==> src/rtl/upsamp_pkg.sv <==
// Shared constants, state encoding and rate helper for the upsampler controller.
package upsamp_pkg;

  localparam int NUM_TAPS = 71;
  localparam int SYM_W    = 4;
  localparam int COEF_W   = 8;
  localparam int RATE_W   = 9;
  localparam int ADDR_W   = 7;

  typedef enum logic [1:0] {
    ST_IDLE  = 2'd0,
    ST_LOAD  = 2'd1,
    ST_RUN   = 2'd2,
    ST_DRAIN = 2'd3
  } state_t;

  // A rate of zero is meaningless for zero-stuffing, so it is promoted to 1.
  function automatic logic [RATE_W-1:0] eff_rate(input logic [RATE_W-1:0] rate);
    return (rate == '0) ? RATE_W'(1) : rate;
  endfunction

endpackage

==> src/rtl/upsamp_phase_cnt.sv <==
// Phase counter: holds the effective rate and counts 0..R_eff-1 while enabled.
module upsamp_phase_cnt
  import upsamp_pkg::*;
(
  input  logic              clk,
  input  logic              rst_n,
  input  logic              load,
  input  logic [RATE_W-1:0] rate,
  input  logic              clr,
  input  logic              en,
  output logic [RATE_W-1:0] phase,
  output logic              phase_zero
);

  logic [RATE_W-1:0] r_eff;

  // Latch the rate on load, restart on clr, otherwise advance and wrap at R_eff-1.
  always_ff @(posedge clk or negedge rst_n) begin
    if (!rst_n) begin
      r_eff <= RATE_W'(1);
      phase <= '0;
    end else if (load) begin
      r_eff <= eff_rate(rate);
      phase <= '0;
    end else if (clr) begin
      phase <= '0;
    end else if (en) begin
      if (phase >= r_eff - RATE_W'(1)) begin
        phase <= '0;
      end else begin
        phase <= phase + RATE_W'(1);
      end
    end
  end

  assign phase_zero = (phase == '0);

endmodule

==> src/rtl/upsamp_ctrl.sv <==
// Upsampler controller: loads FIR coefficients, then zero-stuffs a symbol
// stream by R_eff, and flushes the FIR with zeros on stop.
//
// Handshakes: a transfer happens on a rising edge where valid and ready are
// both 1; ready never depends on valid, and a source keeps valid/data stable
// until it sees the transfer.
module upsamp_ctrl #(
  parameter int NUM_TAPS = upsamp_pkg::NUM_TAPS,
  parameter int SYM_W    = upsamp_pkg::SYM_W,
  parameter int COEF_W   = upsamp_pkg::COEF_W
) (
  input  logic              clk,
  input  logic              rst_n,
  input  logic              cfg_start,
  input  logic              cfg_stop,
  input  logic [8:0]        cfg_rate,
  input  logic [COEF_W-1:0] coef_in,
  input  logic              coef_valid,
  output logic              coef_ready,
  output logic [6:0]        coef_addr,
  output logic [COEF_W-1:0] coef_wdata,
  output logic              coef_we,
  input  logic [SYM_W-1:0]  sym_in,
  input  logic              sym_valid,
  output logic              sym_ready,
  output logic [SYM_W-1:0]  up_data,
  output logic              up_valid,
  output logic              busy,
  output logic              done,
  output logic              underrun,
  output logic [1:0]        state
);

  import upsamp_pkg::*;

  localparam logic [ADDR_W-1:0] LAST_TAP   = ADDR_W'(NUM_TAPS - 1);
  localparam logic [ADDR_W-1:0] LAST_DRAIN = ADDR_W'(NUM_TAPS - 2);

  state_t            st;
  logic [ADDR_W-1:0] tap_cnt;   // coefficient index in LOAD, flush count in DRAIN
  logic              stop_pend;
  logic [RATE_W-1:0] phase;
  logic              phase_zero;

  logic start_acc;
  logic coef_hs;
  logic sym_hs;
  logic last_tap_wr;
  logic stop_now;

  assign start_acc   = (st == ST_IDLE) && cfg_start;
  assign coef_ready  = (st == ST_LOAD);
  assign coef_hs     = coef_valid && coef_ready;
  assign last_tap_wr = coef_hs && (tap_cnt == LAST_TAP);
  // A pending stop takes the next phase-0 slot instead of a new symbol.
  assign stop_now    = (st == ST_RUN) && phase_zero && stop_pend;
  assign sym_ready   = (st == ST_RUN) && phase_zero && !stop_pend;
  assign sym_hs      = sym_valid && sym_ready;
  assign busy        = (st != ST_IDLE);
  assign state       = st;

  upsamp_phase_cnt u_phase (
    .clk        (clk),
    .rst_n      (rst_n),
    .load       (start_acc),
    .rate       (cfg_rate),
    .clr        (last_tap_wr),
    .en         (st == ST_RUN),
    .phase      (phase),
    .phase_zero (phase_zero)
  );

  // Control FSM with registered write-port, sample and status outputs.
  always_ff @(posedge clk or negedge rst_n) begin
    if (!rst_n) begin
      st         <= ST_IDLE;
      tap_cnt    <= '0;
      stop_pend  <= 1'b0;
      coef_addr  <= '0;
      coef_wdata <= '0;
      coef_we    <= 1'b0;
      up_data    <= '0;
      up_valid   <= 1'b0;
      done       <= 1'b0;
      underrun   <= 1'b0;
    end else begin
      coef_we  <= 1'b0;
      up_valid <= 1'b0;
      up_data  <= '0;
      done     <= 1'b0;
      case (st)
        ST_IDLE: begin
          if (cfg_start) begin
            underrun  <= 1'b0;
            tap_cnt   <= '0;
            stop_pend <= 1'b0;
            st        <= ST_LOAD;
          end
        end
        ST_LOAD: begin
          if (coef_hs) begin
            coef_we    <= 1'b1;
            coef_wdata <= coef_in;
            coef_addr  <= tap_cnt;
            if (last_tap_wr) begin
              tap_cnt <= '0;
              st      <= ST_RUN;
            end else begin
              tap_cnt <= tap_cnt + ADDR_W'(1);
            end
          end
        end
        ST_RUN: begin
          if (stop_now) begin
            // The stop slot opens no new symbol period, so no sample here.
            stop_pend <= 1'b0;
            tap_cnt   <= '0;
            st        <= ST_DRAIN;
          end else begin
            up_valid <= 1'b1;
            if (sym_hs) begin
              up_data <= sym_in;
            end else if (phase_zero) begin
              underrun <= 1'b1;
            end
            if (cfg_stop) begin
              stop_pend <= 1'b1;
            end
          end
        end
        ST_DRAIN: begin
          up_valid <= 1'b1;
          if (tap_cnt == LAST_DRAIN) begin
            tap_cnt <= '0;
            done    <= 1'b1;
            st      <= ST_IDLE;
          end else begin
            tap_cnt <= tap_cnt + ADDR_W'(1);
          end
        end
        default: st <= ST_IDLE;
      endcase
    end
  end

endmodule
==> config.mk <==
export PLATFORM = ihp-sg13g2
export DESIGN_NAME = upsamp_ctrl
export DESIGN_NICKNAME = d
export VERILOG_FILES = /design/src/rtl/upsamp_pkg.sv /design/src/rtl/upsamp_phase_cnt.sv /design/src/rtl/upsamp_ctrl.sv
export SDC_FILE = /design/constraint.sdc
export NUM_CORES = 1
export LEC_CHECK = 0
export ABC_CLOCK_PERIOD_IN_PS = 1500
export BUFFER_PORTS_ARGS = -buffer_cell sg13g2_buf_2
export CAP_MARGIN = 20
export CORE_MARGIN = 30
export CORE_UTILIZATION = 56
export CTS_CLUSTER_SIZE = 7
export DETAILED_ROUTE_END_ITERATION = 8
export PLACE_DENSITY = 0.86
export SETUP_SLACK_MARGIN = 0.2
export SYNTH_ARGS = -nofsm -noshare
export SYNTH_HDL_FRONTEND = slang
export SYNTH_SLANG_ARGS = --single-unit
==> constraint.sdc <==
create_clock -name clk -period 1.5 [get_ports clk]
set_input_delay 0.15 -clock clk [delete_from_list [all_inputs] [get_ports clk]]
set_output_delay 0.15 -clock clk [all_outputs]
set_load 0.01 [all_outputs]
==> flow_metrics.env <==
export IMPL_worstSetupPathType="flop to flop"
export IMPL_worst_hold_path_type="input pin to flop"
export IMPL_n_tap_cell=0
export IMPL_syn_num_nets=311
export IMPL_dr_pass1_iters=4
export IMPL_grt_overflow_total=0
export IMPL_synth_area_leaders="dfrbpq_1 (51%), mux2_1 (7.8%), o21ai_1 (5.8%)"
export IMPL_seq_area_frac_synth_pct=51.15
export IMPL_holdWs_ns=0.05668
export IMPL_critPathMaxFanout=7
export IMPL_post_drt_wl_per_cell_um=27.18
export IMPL_synth_cells=284
export IMPL_ys_ff_latch=51
export IMPL_syn_avg_cell_area_um2=17.20
export IMPL_critPathSlowestCell="nor4_1"
export IMPL_synth_top_area_share_pct=51.15
export IMPL_status="complete, no violations"
export IMPL_cpPeakStageDelay_ns=0.23
export IMPL_r2r_cells=8
export IMPL_relSlewSlack_pct=89.10
export IMPL_rows=24
export IMPL_chipHeight_um=153.4
export IMPL_grt_max_degree=9
export IMPL_worstSetupStartpointType="flop"
export IMPL_yosysTopAreaCell="dfrbpq_1"
export IMPL_holdPathStages=2
export IMPL_p_per_area_nw_per_um2=873.3
export IMPL_cts_max_path_buffers=2
export IMPL_dieArea_um2=23530
export IMPL_grt_pass1_vias=2525
export IMPL_required_ns=1.61
export IMPL_fin_crit_ns=1.487
export IMPL_peakVddDrop_mv=5.822
export IMPL_drive_gt1_share_pct=28.29
export IMPL_hold_violations=0
export IMPL_synthFlopType="dfrbpq_1"
export IMPL_ys_warn_count=1
export IMPL_power_total_uw=5323
export IMPL_io_buffers=54
export IMPL_io_pins=55
export IMPL_leakagePower_uw=0.1907
export IMPL_grt_util_all_layers_pct=6.334
export IMPL_tightest_slew_ns=0.2733
export IMPL_tritoncts="done"
export IMPL_antenna_found_initial=0
export IMPL_synthTopCellsByCount="dfrbpq_1 (51), o21ai_1 (31), nor2_1 (25)"
export IMPL_worstPathArrival_ns=1.60
export IMPL_num_vias=2513
export IMPL_timing_critical_path_cells="nor4_2 > nand3_1 > xnor2_1 > o21ai_1 > buf_4 > nor4_1 > o21ai_1 > o21ai_1"
export IMPL_netlist_area_um2=4884
export IMPL_wl_um=10950
export IMPL_end_kind="flop"
export IMPL_cts_sinks=51
export IMPL_viasPerCell=6.236
export IMPL_cap_violations=0
export IMPL_grt_first_pass_wirelength_um=16870
export IMPL_cp_common_cell="o21ai_1"
export IMPL_final_nets=427
export IMPL_num_antenna_cells=0
export IMPL_initial_core_util_pct=57.82
export IMPL_path_clk_slew_ns=0.05
export IMPL_cts_made_buffers=9
export IMPL_min_period_over_period_pct=99.17
export IMPL_detail_route_antenna_nets=0
export IMPL_core_area_um2=8448
export IMPL_ys_types=33
export IMPL_finalSetupViolCount=0
export IMPL_clockRootBuffer="buf_4"
export IMPL_drc_errors=0
export IMPL_yosysMostFrequentCell="dfrbpq_1"
export IMPL_dp_hpwl_um=8037
export IMPL_fin_skew_ns=0.004535
export IMPL_syn_to_final_growth_pct=24.78
export IMPL_gp_congestion=0.5384
export IMPL_drv_fanout=0
export IMPL_drt_iter0_markers=225
export IMPL_fmax_mhz=672.3
export IMPL_clk_latency_ns=0.24
export IMPL_cts_hold_buf=0
export IMPL_htree_levels=3
export IMPL_report_final_slew_viol_count=0
export IMPL_rsz0062_at_grt="true"
export IMPL_dieWidth_um=153.4
report_power, final:
part           internal [uW]  total (uW)  switching, uW
Sequential              2440        2690            255
Clock                    231         534            302
Combinational           1030        2090           1070
metrics by stage:
step	util [%]	area [um2]	setup TNS, ns	setup slack [ns]	instances
after floorplan	-	4884	0	0.2247	284
after global placement	65.40	5525	0	0.02245	361
after detailed placement	65.40	5525	-0.001100	-0.001100	361
after CTS	71.01	5998	0	0.1189	402
after global routing	72.14	6095	-0.1572	-0.07495	403
final	72.14	6095	0	0.01251	403
worst max-delay path, delay by kind of cell (launching register included):
kind / cells / cell delay, ns
buf+inv: 1 / 0.13
flops: 1 / 0.20
xor+xnor: 1 / 0.15
compound gates: 3 / 0.29
simple gates: 3 / 0.59
cell families after synthesis:
kind of cell | count (synthesis) | synth area share (%)
muxes | 22 | 8.210
AOI/OAI and AO/OA | 53 | 10.66
buffers and inverters | 26 | 4.198
and+or+nand+nor | 125 | 23.70
DFF | 51 | 51.15
xor gates and xnor gates | 7 | 2.080
worst paths after layout:
kind                                   from  slack, ns                to
setup / recovery           u_phase.r_eff[5]       0.01  u_phase.phase[3]
hold / removal                    sym_in[3]       0.06        up_data[3]
setup reg to reg           u_phase.r_eff[5]       0.01  u_phase.phase[3]
hold reg to reg                coef_addr[4]       0.29      coef_addr[4]
max in group asynchronous             rst_n       0.94     coef_wdata[6]
min in group asynchronous             rst_n       0.15  u_phase.phase[2]
registers in the layout (all words and copies together) (netlist names):
signal,count
u_phase.phase,9
u_phase.r_eff,9
coef_wdata,8
coef_addr,7
tap_cnt,7
up_data,4
state,2
coef_we,1
done,1
stop_pend,1
underrun,1
up_valid,1
metal layers:
metal / GRT usage, % / part of all wire (%) / routed length, um
Metal5: 0 / 0 / 0
Metal3: 9.508 / 42 / 4634
Metal2: 16.55 / 54 / 5910
Metal4: 0.07626 / 3.7 / 406
layout make-up:
cell class | count | area (um2)
Clock buffer | 9 | 130.6
Clock inverter | 5 | 27.22
Multi-Input combinational cell | 207 | 2310
Timing Repair Buffer | 115 | 1027
Sequential cell | 51 | 2513
Fill cell | 367 | 2353
Inverter | 16 | 87.09
cell usage in the layout (no fill, tap or decap), drive strengths merged:
cell type and n:
buf 124, dfrbpq 51, o21ai 31, nor2 25
mux2 22, inv 21, nand2 21, nor4 14
nand2b 13, a21oi 12, nor2b 11, nand3 10
nor3 8, and2 7, xnor2 7, a221oi 4
a21o 4, or2 3, or3 3, nand4 3
nand3b 2, a22oi 2, and3 2, and4 2
or4 1
timing repair:
item | 4_1_cts | 5_1_grt
gates resized for setup | 20 | 20
setup buffers | 27 | 1
pin swaps | 15 | 19
endpoints found under the setup margin | 14 | 34
Note: power is estimated with default switching activity, not from simulation.
